$ cat config.mk
export PLATFORM = asap7
export DESIGN_NAME = dec_out_mux_fifo
export DESIGN_NICKNAME = d
export VERILOG_FILES = /design/src/rtl/dec_out_mux_fifo.sv
export SDC_FILE = /design/constraint.sdc
export NUM_CORES = 1
export LEC_CHECK = 0
export BUFFER_PORTS_ARGS = -buffer_cell BUFx2_ASAP7_75t_R
export CAP_MARGIN = 20
export CORE_ASPECT_RATIO = 1.2
export CORE_MARGIN = 1
export CORE_UTILIZATION = 57
export CORNER = TC
export CTS_CLUSTER_SIZE = 14
export DETAILED_ROUTE_END_ITERATION = 6
export HOLD_SLACK_MARGIN = 6.0
export PLACE_DENSITY_LB_ADDON = 0.2
export SKIP_LAST_GASP = 1
export SYNTH_ARGS = -nofsm -noshare
export SYNTH_HDL_FRONTEND = slang
export SYNTH_SLANG_ARGS = --single-unit
$ cat constraint.sdc
# times in ps, capacitances in fF
create_clock -name clk -period 310 [get_ports clk]
set_input_delay 93 -clock clk [delete_from_list [all_inputs] [get_ports clk]]
set_output_delay 93 -clock clk [all_outputs]
set_load 2 [all_outputs]
$ cat src/rtl/dec_out_mux_fifo.sv
// rtl/dec_out_mux_fifo.sv - channel select mux into an output FIFO with drop counting (optional MUX_FLUSH_ON_SEL_EN)
module dec_out_mux_fifo #(
  parameter int D_WIDTH    = 8,
  parameter int N_CH       = 3,
  parameter int SEL_W      = 2,
  parameter int FIFO_DEPTH = 4,
  parameter int CNT_W      = 8
) (
  input  logic                          clk,
  input  logic                          rst,
  input  logic [SEL_W-1:0]              select,
  input  logic [N_CH*D_WIDTH-1:0]       data_i,
  input  logic [N_CH-1:0]               valid_i,
  output logic [D_WIDTH-1:0]            data_o,
  output logic                          valid_o,
  input  logic                          ready_i,
  output logic                          drop_o,
  output logic [CNT_W-1:0]              drop_cnt_o,
  output logic [$clog2(FIFO_DEPTH):0]   level_o
);

  localparam int PTR_W = $clog2(FIFO_DEPTH);
  localparam int LVL_W = PTR_W + 1;

  logic [D_WIDTH-1:0] mem [FIFO_DEPTH];
  logic [PTR_W-1:0]   wr_ptr;
  logic [PTR_W-1:0]   rd_ptr;
  logic [LVL_W-1:0]   level;

  logic               sel_valid;
  logic [D_WIDTH-1:0] sel_data;
  logic               flush;
  logic               push;
  logic               pop;
  logic               full;
  logic               wr_en;
  logic               drop_ev;

  // Pick the selected channel; out-of-range select leaves sel_valid low
  always_comb begin
    sel_valid = 1'b0;
    sel_data  = '0;
    for (int k = 0; k < N_CH; k++) begin
      if (select == SEL_W'(k)) begin
        sel_valid = valid_i[k];
        sel_data  = data_i[k*D_WIDTH +: D_WIDTH];
      end
    end
  end

`ifdef MUX_FLUSH_ON_SEL_EN
  logic [SEL_W-1:0] sel_q;

  // Track the previous select; its reset value is whatever select is during reset
  always_ff @(posedge clk) begin
    sel_q <= select;
  end

  assign flush = (select != sel_q);
`else
  assign flush = 1'b0;
`endif

  assign push    = sel_valid && !flush;
  assign pop     = (level != '0) && ready_i && !flush;
  assign full    = (level == LVL_W'(FIFO_DEPTH));
  // A full FIFO still accepts a word when the head leaves in the same cycle
  assign wr_en   = push && (!full || pop);
  assign drop_ev = push && full && !pop;

  // Pointer, occupancy and drop bookkeeping
  always_ff @(posedge clk) begin
    if (rst) begin
      wr_ptr     <= '0;
      rd_ptr     <= '0;
      level      <= '0;
      drop_o     <= 1'b0;
      drop_cnt_o <= '0;
    end else if (flush) begin
      wr_ptr <= '0;
      rd_ptr <= '0;
      level  <= '0;
      drop_o <= 1'b0;
    end else begin
      if (wr_en) begin
        wr_ptr <= wr_ptr + 1'b1;
      end
      if (pop) begin
        rd_ptr <= rd_ptr + 1'b1;
      end
      if (wr_en && !pop) begin
        level <= level + 1'b1;
      end else if (pop && !wr_en) begin
        level <= level - 1'b1;
      end
      drop_o <= drop_ev;
      if (drop_ev && (drop_cnt_o != {CNT_W{1'b1}})) begin
        drop_cnt_o <= drop_cnt_o + 1'b1;
      end
    end
  end

  // Storage array; contents survive reset, only the pointers are cleared
  always_ff @(posedge clk) begin
    if (wr_en && !rst) begin
      mem[wr_ptr] <= sel_data;
    end
  end

  assign valid_o = (level != '0);
  assign data_o  = valid_o ? mem[rd_ptr] : '0;
  assign level_o = level;

endmodule

==> impl_summary.log, run 1 <==
INFO  metric num-nets-final = 432
INFO  metric grt_first_pass_wirelength = 1400 µm
INFO  metric data_arrival_time_of_the_critical_path = around 260 ps
INFO  metric detail_route.vias_per_cell = 7.09
INFO  metric portBuffers = 52
INFO  metric violations_in_the_final_reports = negative setup slack
INFO  metric syn_area = around 43 µm²
INFO  metric cts.sinks = 50
INFO  metric cts_made_buffers = 5
INFO  metric antenna_violating_nets_post_route = 0
INFO  metric synth_cells = 340
INFO  metric most_used_standard_cell_by_instance_count_after_synthesis = DFFHQNx1_ASAP7_75t_R
INFO  metric via_count_of_the_first_global_routing_pass = between 3k and 4k
INFO  metric slew_headroom = between 60% and 70%
INFO  metric finish.cell_count_without_fillers = about 470
INFO  metric worstMarginPinSlew = a little under 100 ps
INFO  metric p_per_area = approximately 11,000 nW/µm²
INFO  metric power.ir.vdd_worst = roughly 2.7 mV
INFO  metric grt_overflow_total = 0
INFO  metric via_count = roughly 3.3k
INFO  metric grt_start_max_net_pins = 33
INFO  metric worst-setup-path-type = flip-flop to output port
INFO  metric die_height = between 10 and 15 µm
INFO  metric finalHoldViolations = 0
INFO  metric die_width = between 9 and 10 µm
INFO  metric synth_warnings = 1
INFO  metric m2Wirelength = approximately 290 µm
INFO  metric place_inst = ~460
INFO  metric netlist-cell-type-count = 31
INFO  metric clock_tree_from_tritoncts = built
INFO  metric ys_async_sr_fraction = 0%
INFO  metric wire_length_per_cell = about 1.8 µm
INFO  metric drv.max_cap_violation_count = 0
INFO  metric flop_and_latch_count_out_of_synthesis = 50
INFO  metric leakagePower = 0.0443 µW
INFO  metric hp-class = flip-flop to flip-flop
INFO  metric synthDominantCellAreaShare = between 30% and 40%
INFO  metric final_cycle_utilization_of_the_critical_path = 114%
INFO  metric synth_cell_count_leaders = 50 x DFFHQNx1_ASAP7_75t_R, 35 x INVx1_ASAP7_75t_R, 29 x AOI21x1_ASAP7_75t_R
INFO  metric postSynthAreaPerCell = 0.127 µm²
INFO  metric finish.utilization = a little under 70%
INFO  metric clock_latency = 62 ps
INFO  metric setup_ws = -43.4 ps
INFO  metric detail_route.iter0.violations = 74
INFO  metric timing.final.max_slew_violations = 0
INFO  metric ys_dominant_reg_cell = DFFHQNx1_ASAP7_75t_R
INFO  metric track_usage = a little under a tenth
INFO  metric pin_count = 53
INFO  metric totalNegativeSetupSlack = -338 ps
INFO  metric setup-violations-final = 10
INFO  metric initial_utilization = approximately 58%
INFO  metric setup.worst_path.start_class = flip-flop
INFO  metric die-area = 115 µm²
INFO  metric final_layout_size_suffix_gt1_share = 40.1%
INFO  metric wirelength_routed = around 850 µm
INFO  metric critPathMaxFanout = 32
INFO  metric clock_tree.buffer_depth = 2
INFO  metric floorplan.rows = 35
INFO  metric worst_setup_hold_path_clk_slew = ~56 ps
INFO  metric post-dp-hpwl = approximately 640 µm
INFO  metric clock-skew-final = slightly above 8 ps
INFO  metric post_cts_hold_buffer_count = 0
INFO  metric yosys-top-cells-area = DFFHQNx1_ASAP7_75t_R 34%, AOI21x1_ASAP7_75t_R 7.8%, OA211x2_ASAP7_75t_R 5.7%
INFO  metric area_growth = 16.4%
INFO  metric detail_route.first_pass.iterations = 4
INFO  metric timing.critical_path.required = between 200 and 250 ps
INFO  metric fmax = about 2800 MHz
INFO  metric run_status = complete, but fails checks
INFO  metric rsz_0062_raised_after_global_routing = true
INFO  metric final.min_clock_period = 353 ps
INFO  metric worstSetupEndpointType = output port
INFO  metric fin_worst_hold_slack = 51.0 ps
INFO  metric core-area = 74.5 µm²
INFO  metric cts_max_level = 2
INFO  metric gp_congestion = ~0.56
INFO  metric filler_cell_count = around 420
INFO  metric syn-num-nets = 372
INFO  metric final_antenna_diode_count = 0
INFO  metric wl_m3 = ~440 µm
INFO  metric wl_m4 = between 60 and 70 µm
INFO  metric clockRootBuffer = BUFx2_ASAP7_75t_R
INFO  metric post-synth-top-area-cell = DFFHQNx1_ASAP7_75t_R
INFO  metric synth_seq_area_share = 33.7%
INFO  metric drcViolationCount = 0
## power by group
part	total (µW)	internal (µW)	leakage, µW	switching [µW]
sequential	285	258	0.0112	27.5
combinational	161	88.8	0.0323	71.8
clock	96.9	24.5	0.000801	72.4
## layout by cell type, fill, tap and decap left out, types with 2 or more instances in the layout
cell	count
OR5x1_ASAP7_75t_R	7
OR4x1_ASAP7_75t_R	11
DFFHQNx1_ASAP7_75t_R	50
AO22x1_ASAP7_75t_R	7
AOI22x1_ASAP7_75t_R	8
OA31x2_ASAP7_75t_R	8
OA21x2_ASAP7_75t_R	20
BUFx2_ASAP7_75t_R	56
INVx1_ASAP7_75t_R	34
OA211x2_ASAP7_75t_R	21
NOR2x1_ASAP7_75t_R	9
AOI21x1_ASAP7_75t_R	29
BUFx6f_ASAP7_75t_R	3
AO21x1_ASAP7_75t_R	14
NAND2x1_ASAP7_75t_R	17
BUFx3_ASAP7_75t_R	24
AND4x1_ASAP7_75t_R	20
NOR3x1_ASAP7_75t_R	3
AND2x2_ASAP7_75t_R	14
OAI21x1_ASAP7_75t_R	2
OR3x1_ASAP7_75t_R	8
AND5x1_ASAP7_75t_R	6
INVx2_ASAP7_75t_R	5
INVx5_ASAP7_75t_R	2
AND3x1_ASAP7_75t_R	13
## area by class of cell
cell class	count	area, µm²	area share [%]
Sequential cell	50	14.6	29.0
Timing Repair Buffer	79	6.46	12.8
Multi-Input combinational cell	224	24.7	49.0
Clock inverter	3	0.350	0.696
Tap cell	70	2.04	4.06
Inverter	40	1.85	3.68
Clock buffer	5	0.365	0.725
## cells by family (layout without fill, tap and decap cells)
logic type | Yosys count | count (layout) | synth area share [%]
AOI/OAI and AO/OA | 112 | 112 | 31.7
buffers and inverters | 67 | 127 | 9.42
and+or+nand+nor | 110 | 111 | 24.8
xor gates and xnor gates | 1 | 1 | 0.371
DFF | 50 | 50 | 33.7
## repair_timing
| item | CTS | global route |
|---|---|---|
| setup buffers | 2 | 2 |
| resized for setup | 4 | 0 |
| cloned | 1 | 0 |
| endpoints found under the setup margin | 9 | 9 |
| endpoints found under the hold margin | 0 | 0 |
| pin swaps | 2 | 1 |
## path summary, 6_finish.rpt
path                            slack, ps                    start  cells past startpoint             endpoint
worst min-delay path                   51      mem[2][3]$_DFFE_PP_                      1  mem[2][3]$_DFFE_PP_
worst min register to register         51      mem[2][3]$_DFFE_PP_                      1  mem[2][3]$_DFFE_PP_
worst max-delay path                  -43                flip-flop                      5            data_o[1]
worst max register to register         12  level_o[2]$_SDFFE_PP0P_                      7  mem[3][1]$_DFFE_PP_
## flip-flops by register name, indices dropped and copies added (netlist names), named ones only
| name | flops |
|---|---|
| mem | 32 |
| drop_o | 1 |
| drop_cnt_o | 8 |
| wr_ptr | 2 |
| rd_ptr | 2 |
| level_o | 3 |
## through the flow
| step | cell area [µm²] | total power (µW) | setup WS (ps) |
|---|---|---|---|
| after global routing | 50.3 | 559 | -54.8 |
| after CTS | 50.1 | 543 | -42.2 |
| after floorplan | 43.2 | 423 | 25.6 |
| after global placement | 49.0 | 449 | 11.8 |
| after detailed placement | 49.0 | 452 | 9.74 |
| final | 50.3 | 543 | -43.4 |
## metal layers
metal,part of all wire [%],vias up,track usage [%]
M5,5.3,0,3.63
M3,52,169,20.0
M7,0,-,0
M6,0,0,0
M1,-,1361,-
M2,34,1767,18.7
M4,7.9,41,2.46
## worst max-delay path, cell delays in order (launching register included)
cell                  delay [ps]
DFFHQNx1_ASAP7_75t_R          64
BUFx10_ASAP7_75t_R            34
NAND2x1_ASAP7_75t_R           12
OA211x2_ASAP7_75t_R           36
OA21x2_ASAP7_75t_R            25
BUFx2_ASAP7_75t_R             21
(Power assumes the default switching activity.)
==> run 2: changes to the inputs <==
--- a/config.mk
+++ b/config.mk
@@ -6,7 +6,6 @@
 export NUM_CORES = 1
 export LEC_CHECK = 0
 export BUFFER_PORTS_ARGS = -buffer_cell BUFx2_ASAP7_75t_R
-export CAP_MARGIN = 20
 export CORE_ASPECT_RATIO = 1.2
 export CORE_MARGIN = 1
 export CORE_UTILIZATION = 57
@@ -15,6 +14,7 @@
 export DETAILED_ROUTE_END_ITERATION = 6
 export HOLD_SLACK_MARGIN = 6.0
 export PLACE_DENSITY_LB_ADDON = 0.2
+export SETUP_SLACK_MARGIN = 50.0
 export SKIP_LAST_GASP = 1
 export SYNTH_ARGS = -nofsm -noshare
 export SYNTH_HDL_FRONTEND = slang
==> run 2 against run 1 <==
Against the previous run: the flow still finishes with violations (negative setup slack); clock power is 5.2% lower; highest routed layer unchanged; first-iteration DRC count is 38% lower; critical path depth stayed put; flip-flop and latch count stayed put; critical endpoint is now data_o[3]; sequential share of layout area is 2.0 points lower; total power is 0.68% higher; core utilization is 5.1 points higher; worst setup slack better by 4.5 ps.
==> impl_summary.log, run 2 (synthesized netlist as in run 1, its figures left out) <==
INFO  metric track_usage = under 10%
INFO  metric place_inst = 460
INFO  metric worst-r2r-cell-count = 8
INFO  metric detail_route.vias_per_cell = 7.14
INFO  metric clockRootBuffer = BUFx2_ASAP7_75t_R
INFO  metric uppermost_routed_layer = M5
INFO  metric slew_headroom = between 70 and 80%
INFO  metric setup-violations-final = 8
INFO  metric r2r_start = level_o[1]$_SDFFE_PP0P_
INFO  metric violations_in_the_final_reports = negative setup slack
INFO  metric detail_route.first_pass.iterations = 4
INFO  metric setup.worst_path.start_class = flip-flop
INFO  metric hp-class = flip-flop to flip-flop
INFO  metric floorplan.rows = 35
INFO  metric rrSetupSlack = ~32 ps
INFO  metric wire_length_per_cell = 1.87 µm
INFO  metric slowest_stage = DFFHQNx1_ASAP7_75t_R
INFO  metric die_width = approximately 9.9 µm
INFO  metric placement.cell_area = 49.1 µm²
INFO  metric area_growth = 25.2%
INFO  metric critical_path_s_largest_stage_delay = between 60 and 70 ps
INFO  metric timing.final.max_slew_violations = 0
INFO  metric drcViolationCount = 0
INFO  metric cts.sinks = 50
INFO  metric p_per_area = 10,100 nW/µm²
INFO  metric grt_overflow_total = 0
INFO  metric worstSetupEndpointType = output port
INFO  metric via_count_of_the_first_global_routing_pass = approximately 3.3k
INFO  metric crit-reg2reg-capture = mem[0][3]$_DFFE_PP_
INFO  metric m2Wirelength = 321 µm
INFO  metric final_antenna_diode_count = 0
INFO  metric wl_m4 = 72 µm
INFO  metric worstMarginPinSlew = around 93 ps
INFO  metric worstSetupEndpoint = data_o[3]
INFO  metric worstHoldPathCells = 1
INFO  metric most_frequent_cells_in_the_layout = 50 x DFFHQNx1_ASAP7_75t_R, 50 x BUFx2_ASAP7_75t_R, 42 x BUFx3_ASAP7_75t_R, 33 x INVx1_ASAP7_75t_R, 29 x AOI21x1_ASAP7_75t_R
INFO  metric data_arrival_time_of_the_critical_path = 256 ps
INFO  metric detail_route.iter0.violations = 46
INFO  metric filler_cell_count = 393
INFO  metric grt_first_pass_wirelength = approximately 1500 µm
INFO  metric cts_made_buffers = 5
INFO  metric flip_flop_count_of_the_largest_register_after_layout = 32
INFO  metric portBuffers = 52
INFO  metric gp_congestion = approximately 0.57
INFO  metric wirelength_routed = 934 µm
INFO  metric finalHoldViolations = 0
INFO  metric setup_ws = -38.9 ps
INFO  metric cts_max_level = 2
INFO  metric final_layout_size_suffix_gt1_share = between 40 and 50%
INFO  metric initial_utilization = roughly 58%
INFO  metric post-dp-hpwl = around 650 µm
INFO  metric wl_m3 = slightly below 500 µm
INFO  metric clock_tree.buffer_depth = 2
INFO  metric run_status = complete, but fails checks
INFO  metric die_height = around 12 µm
INFO  metric totalNegativeSetupSlack = -300 ps
INFO  metric finish.cell_count_without_fillers = 499
INFO  metric num-nets-final = 460
INFO  metric clock_latency = about 59 ps
INFO  metric power.ir.vdd_worst = about 3.2 mV
INFO  metric rsz_0062_raised_after_global_routing = true
INFO  metric hp-start = mem[2][1]$_DFFE_PP_
INFO  metric core-area = approximately 75 µm²
INFO  metric clock-skew-final = roughly 6.7 ps
INFO  metric final_area = 54.1 µm²
INFO  metric crit_path_cell_trace = BUFx10, NAND2x1, OA211x2, OA21x2, BUFx2
INFO  metric registers.top_by_ff_count = mem
INFO  metric final.min_clock_period = approximately 350 ps
INFO  metric grt_start_max_net_pins = 33
INFO  metric fmax = 2870 MHz
INFO  metric critPathMaxFanout = 32
INFO  metric pin_count = 53
INFO  metric timing.critical_path.required = about 220 ps
INFO  metric worst-setup-path-type = flip-flop to output port
INFO  metric drv.max_cap_violation_count = 0
INFO  metric worst_setup_hold_path_clk_slew = between 50 and 60 ps
INFO  metric via_count = between 3k and 4k
INFO  metric leakagePower = between 0.05 and 0.06 µW
INFO  metric antenna_violating_nets_post_route = 0
INFO  metric clock_tree_from_tritoncts = built
INFO  metric die-area = between 100 and 150 µm²
INFO  metric final_cycle_utilization_of_the_critical_path = 113%
==> run 2: cell count changes in the layout (fill, tap and decap cells not counted), sizes merged <==
cell,before,now
BUF,84,112
INV,43,41
CKINVDC,0,1
OR4,12,13
==> run 2: worst max-delay path, delay by kind of cell, from the launching register on <==
family                 cells  cell delay, ps
AOI/OAI and AO/OA          2              61
buffers and inverters      2              53
DFF                        1              62
and+or+nand+nor            1              12
==> run 2: per-layer routing <==
| layer | up-vias | global-route usage (%) |
|---|---|---|
| M1 | 1420 | - |
| M2 | 1901 | 19.7 |
| M3 | 202 | 21.5 |
| M4 | 41 | 2.03 |
| M5 | 0 | 3.45 |
| M6 | 0 | 0 |
| M7 | - | 0 |
==> run 2: power breakdown <==
| group | internal (µW) | switching, µW | leakage, µW |
|---|---|---|---|
| clock | 26.4 | 65.5 | 0.000696 |
| combinational | 94.6 | 74.1 | 0.0410 |
| sequential | 258 | 28.1 | 0.0112 |
==> run 2: final cells by class <==
| class | instances | area [µm²] | share of cell area [%] |
|---|---|---|---|
| timing repair buffer | 106 | 9.75 | 18.0 |
| clock buffer | 6 | 0.481 | 0.890 |
| multi-input combinational | 225 | 24.9 | 46.1 |
| clock inverter | 2 | 0.394 | 0.728 |
| tap | 70 | 2.04 | 3.77 |
| inverter | 40 | 1.88 | 3.48 |
| sequential | 50 | 14.6 | 27.0 |
==> run 2: worst min-delay path by stage <==
stage | to | slack, ps
after floorplan | mem[2][0]$_DFFE_PP_ | 52
after global placement | mem[2][7]$_DFFE_PP_ | 53
after detailed placement | mem[2][3]$_DFFE_PP_ | 53
after CTS | mem[2][0]$_DFFE_PP_ | 52
after global routing | mem[1][6]$_DFFE_PP_ | 53
final | mem[2][1]$_DFFE_PP_ | 52
==> run 2: repair_timing <==
item	in CTS	in global routing
pin swaps	3	7
hold buffers	0	0
setup buffers	16	10
gates resized for setup	18	25
setup endpoints to repair	34	44
gates cloned	1	4
==> run 2: stage by stage <==
stage,power [µW],hold WS [ps],setup slack [ps],util (%)
after floorplan,426,51.6,33.6,-
after global placement,450,52.8,10.1,65.9
after detailed placement,454,53.3,9.55,65.9
after CTS,542,52.1,-38.7,69.8
after global routing,561,52.5,-50.7,72.6
final,547,51.5,-38.9,72.6
==> run 3: changes to the inputs <==
--- a/config.mk
+++ b/config.mk
@@ -7,7 +7,7 @@
 export LEC_CHECK = 0
 export BUFFER_PORTS_ARGS = -buffer_cell BUFx2_ASAP7_75t_R
 export CORE_ASPECT_RATIO = 1.2
-export CORE_MARGIN = 1
+export CORE_MARGIN = 2.5
 export CORE_UTILIZATION = 57
 export CORNER = TC
 export CTS_CLUSTER_SIZE = 14
==> run 3 against run 2 <==
Against the previous run: the run still ends with negative setup slack unresolved; cell area increased by 0.54%; clock power increased by 43%; worst hold slack got worse by 5.6 ps; die area increased by 64%; core utilization increased by 2.5 points; routed wire length increased by 12%; worst setup slack about the same; global-route usage decreased by 3.4 points; first-iteration DRC count increased to 2.5 times the previous value; non-clock buffer count increased by 1; sequential share of layout area decreased by 0.14 points; largest cell class unchanged.
==> impl_summary.log, run 3 (synthesized netlist as in run 1, its figures left out) <==
INFO  metric run_status = complete, but fails checks
INFO  metric violations_in_the_final_reports = negative setup slack
INFO  metric final_layout_size_suffix_gt1_share = between 40% and 50%
INFO  metric gr-usage-m4 = approximately 2.7%
INFO  metric num-nets-final = between 400 and 500
INFO  metric critical_path_s_largest_stage_delay = approximately 63 ps
INFO  metric cts_made_buffers = 5
INFO  metric hp-start = rst
INFO  metric post-place-ws = between 9 and 10 ps
INFO  metric area_growth = 25.9%
INFO  metric crit_path_cell_trace = BUFx10, NAND2x1, OA211x2, OA21x2, BUFx2
INFO  metric core-area = 72.4 µm²
INFO  metric global_route.usage.m2 = a little under an eighth
INFO  metric grt_overflow_total = 0
INFO  metric final_cycle_utilization_of_the_critical_path = 113%
INFO  metric finish.cell_count_without_fillers = 498
INFO  metric p_per_area = between 10,000 and 15,000 nW/µm²
INFO  metric most_frequent_cells_in_the_layout = 51 x BUFx2_ASAP7_75t_R, 50 x DFFHQNx1_ASAP7_75t_R, 42 x BUFx3_ASAP7_75t_R, 33 x INVx1_ASAP7_75t_R, 29 x AOI21x1_ASAP7_75t_R
INFO  metric detail_route.iter0.violations = approximately 120
INFO  metric clockRootBuffer = BUFx2_ASAP7_75t_R
INFO  metric via_count = around 3.6k
INFO  metric post_cts_hold_buffer_count = 0
INFO  metric rsz_0062_raised_after_global_routing = true
INFO  metric final_antenna_diode_count = 0
INFO  metric critPathMaxFanout = 32
INFO  metric setup-violations-final = 8
INFO  metric post-dp-hpwl = 720 µm
INFO  metric path_delay_family = flip-flops
INFO  metric fmax = between 2000 and 3000 MHz
INFO  metric place_inst = between 400 and 500
INFO  metric filler_cell_count = between 300 and 400
INFO  metric flip_flop_count_of_the_largest_register_after_layout = 32
INFO  metric die_width = approximately 13 µm
INFO  metric die_height = ~15 µm
INFO  metric floorplan.rows = 34
INFO  metric clock_tree.buffer_depth = 2
INFO  metric setup.worst_path.start_class = flip-flop
INFO  metric finalHoldViolations = 0
INFO  metric pin_count = 53
INFO  metric track_usage = about 6.3%
INFO  metric worstSetupEndpointType = output port
INFO  metric die-area = around 190 µm²
INFO  metric wirelength_routed = around 1000 µm
INFO  metric grtUsagem3 = 13.2%
INFO  metric worst_setup_hold_path_clk_slew = between 40 and 50 ps
INFO  metric drcViolationCount = 0
INFO  metric via_count_of_the_first_global_routing_pass = about 3.3k
INFO  metric detail_route.first_pass.iterations = 4
INFO  metric r2r_start = level_o[1]$_SDFFE_PP0P_
INFO  metric portBuffers = 52
INFO  metric clock-skew-final = ~6.7 ps
INFO  metric hp-class = input pin to flip-flop
INFO  metric worstMarginPinSlew = between 90 and 100 ps
INFO  metric timing.critical_path.required = 217 ps
INFO  metric clock_latency = a little under 60 ps
INFO  metric layout.cells.most_common = BUFx2_ASAP7_75t_R
INFO  metric gp_congestion = between 0.5 and 0.6
INFO  metric grt_start_max_net_pins = 33
INFO  metric finish.utilization = roughly 75%
INFO  metric grt_first_pass_wirelength = 1550 µm
INFO  metric initial_utilization = 59.7%
INFO  metric power.ir.vdd_worst = between 3 and 4 mV
INFO  metric final.min_clock_period = around 350 ps
INFO  metric slowest_stage = DFFHQNx1_ASAP7_75t_R
INFO  metric slew_headroom = 70.8%
INFO  metric timing.final.max_slew_violations = 0
INFO  metric grt-busiest-layer = M3
INFO  metric cts.sinks = 50
INFO  metric data_arrival_time_of_the_critical_path = about 260 ps
INFO  metric leakagePower = about 0.054 µW
INFO  metric cts_max_level = 2
INFO  metric antenna_violating_nets_post_route = 0
INFO  metric detail_route.vias_per_cell = a little over 7
INFO  metric drv.max_cap_violation_count = 0
INFO  metric registers.top_by_ff_count = mem
INFO  metric worst-setup-path-type = flip-flop to output port
INFO  metric wire_length_per_cell = 2.10 µm
INFO  metric clock_tree_from_tritoncts = built
INFO  metric critical_path_buffers_and_inverters = 2
INFO  metric setup_ws = -38.9 ps
-- run 3: cell type report --
class / count / area (µm²) / share of cell area, %
Timing Repair Buffer: 107 / 9.86 / 18.1
Clock buffer: 7 / 1.01 / 1.85
Inverter: 40 / 1.88 / 3.46
Multi-Input combinational cell: 225 / 25.0 / 45.9
Sequential cell: 50 / 14.6 / 26.8
Clock inverter: 1 / 0.102 / 0.188
Tap cell: 68 / 1.98 / 3.65
-- run 3: what timing repair did --
item / in CTS / in global routing
pin swaps: 3 / 5
setup endpoints to repair: 41 / 51
setup buffers: 14 / 13
cloned: 2 / 3
resized for setup: 18 / 24
-- run 3: routing by layer --
layer | wire [µm] | vias up
M7 | 0 | -
M3 | 537 | 224
M5 | 72 | 0
M6 | 0 | 0
M1 | - | 1422
M2 | 324 | 1902
M4 | 109 | 46
-- run 3: worst paths after layout --
| path | endpoint | slack (ps) | depth (start not counted) |
|---|---|---|---|
| max reg2reg | mem[1][6]$_DFFE_PP_ | 23 | 8 |
| min reg2reg | mem[2][3]$_DFFE_PP_ | 52 | 1 |
| min | drop_cnt_o[0]$_SDFFE_PP0P_ | 46 | 2 |
| max | data_o[5] | -39 | 5 |
-- run 3: worst reg2reg max path, delay by kind of cell (launching register included) --
kind / cells / stage delay (ps)
buffers and inverters: 5 / 97
and+or+nand+nor: 2 / 92
DFF: 1 / 67
AOI/OAI and AO/OA: 1 / 14
-- run 3: where the power goes --
| group | internal, µW | leakage, µW | switching (µW) |
|---|---|---|---|
| logic | 94.2 | 0.0413 | 73.7 |
| clock network | 64.1 | 0.00149 | 66.9 |
| registers | 258 | 0.0112 | 27.6 |
| total | 416 | 0.0540 | 168 |
-- run 3: metrics by stage --
stage	power [µW]	cell area (µm²)	hold slack, ps	TNS (ps)
6_report	584	54.4	45.9	-303
5_1_grt	601	54.4	43.0	-381
4_1_cts	580	52.1	45.0	-285
3_5_place_dp	453	49.1	53.2	0
3_3_place_gp	450	49.1	52.8	0
2_1_floorplan	426	43.9	51.6	0
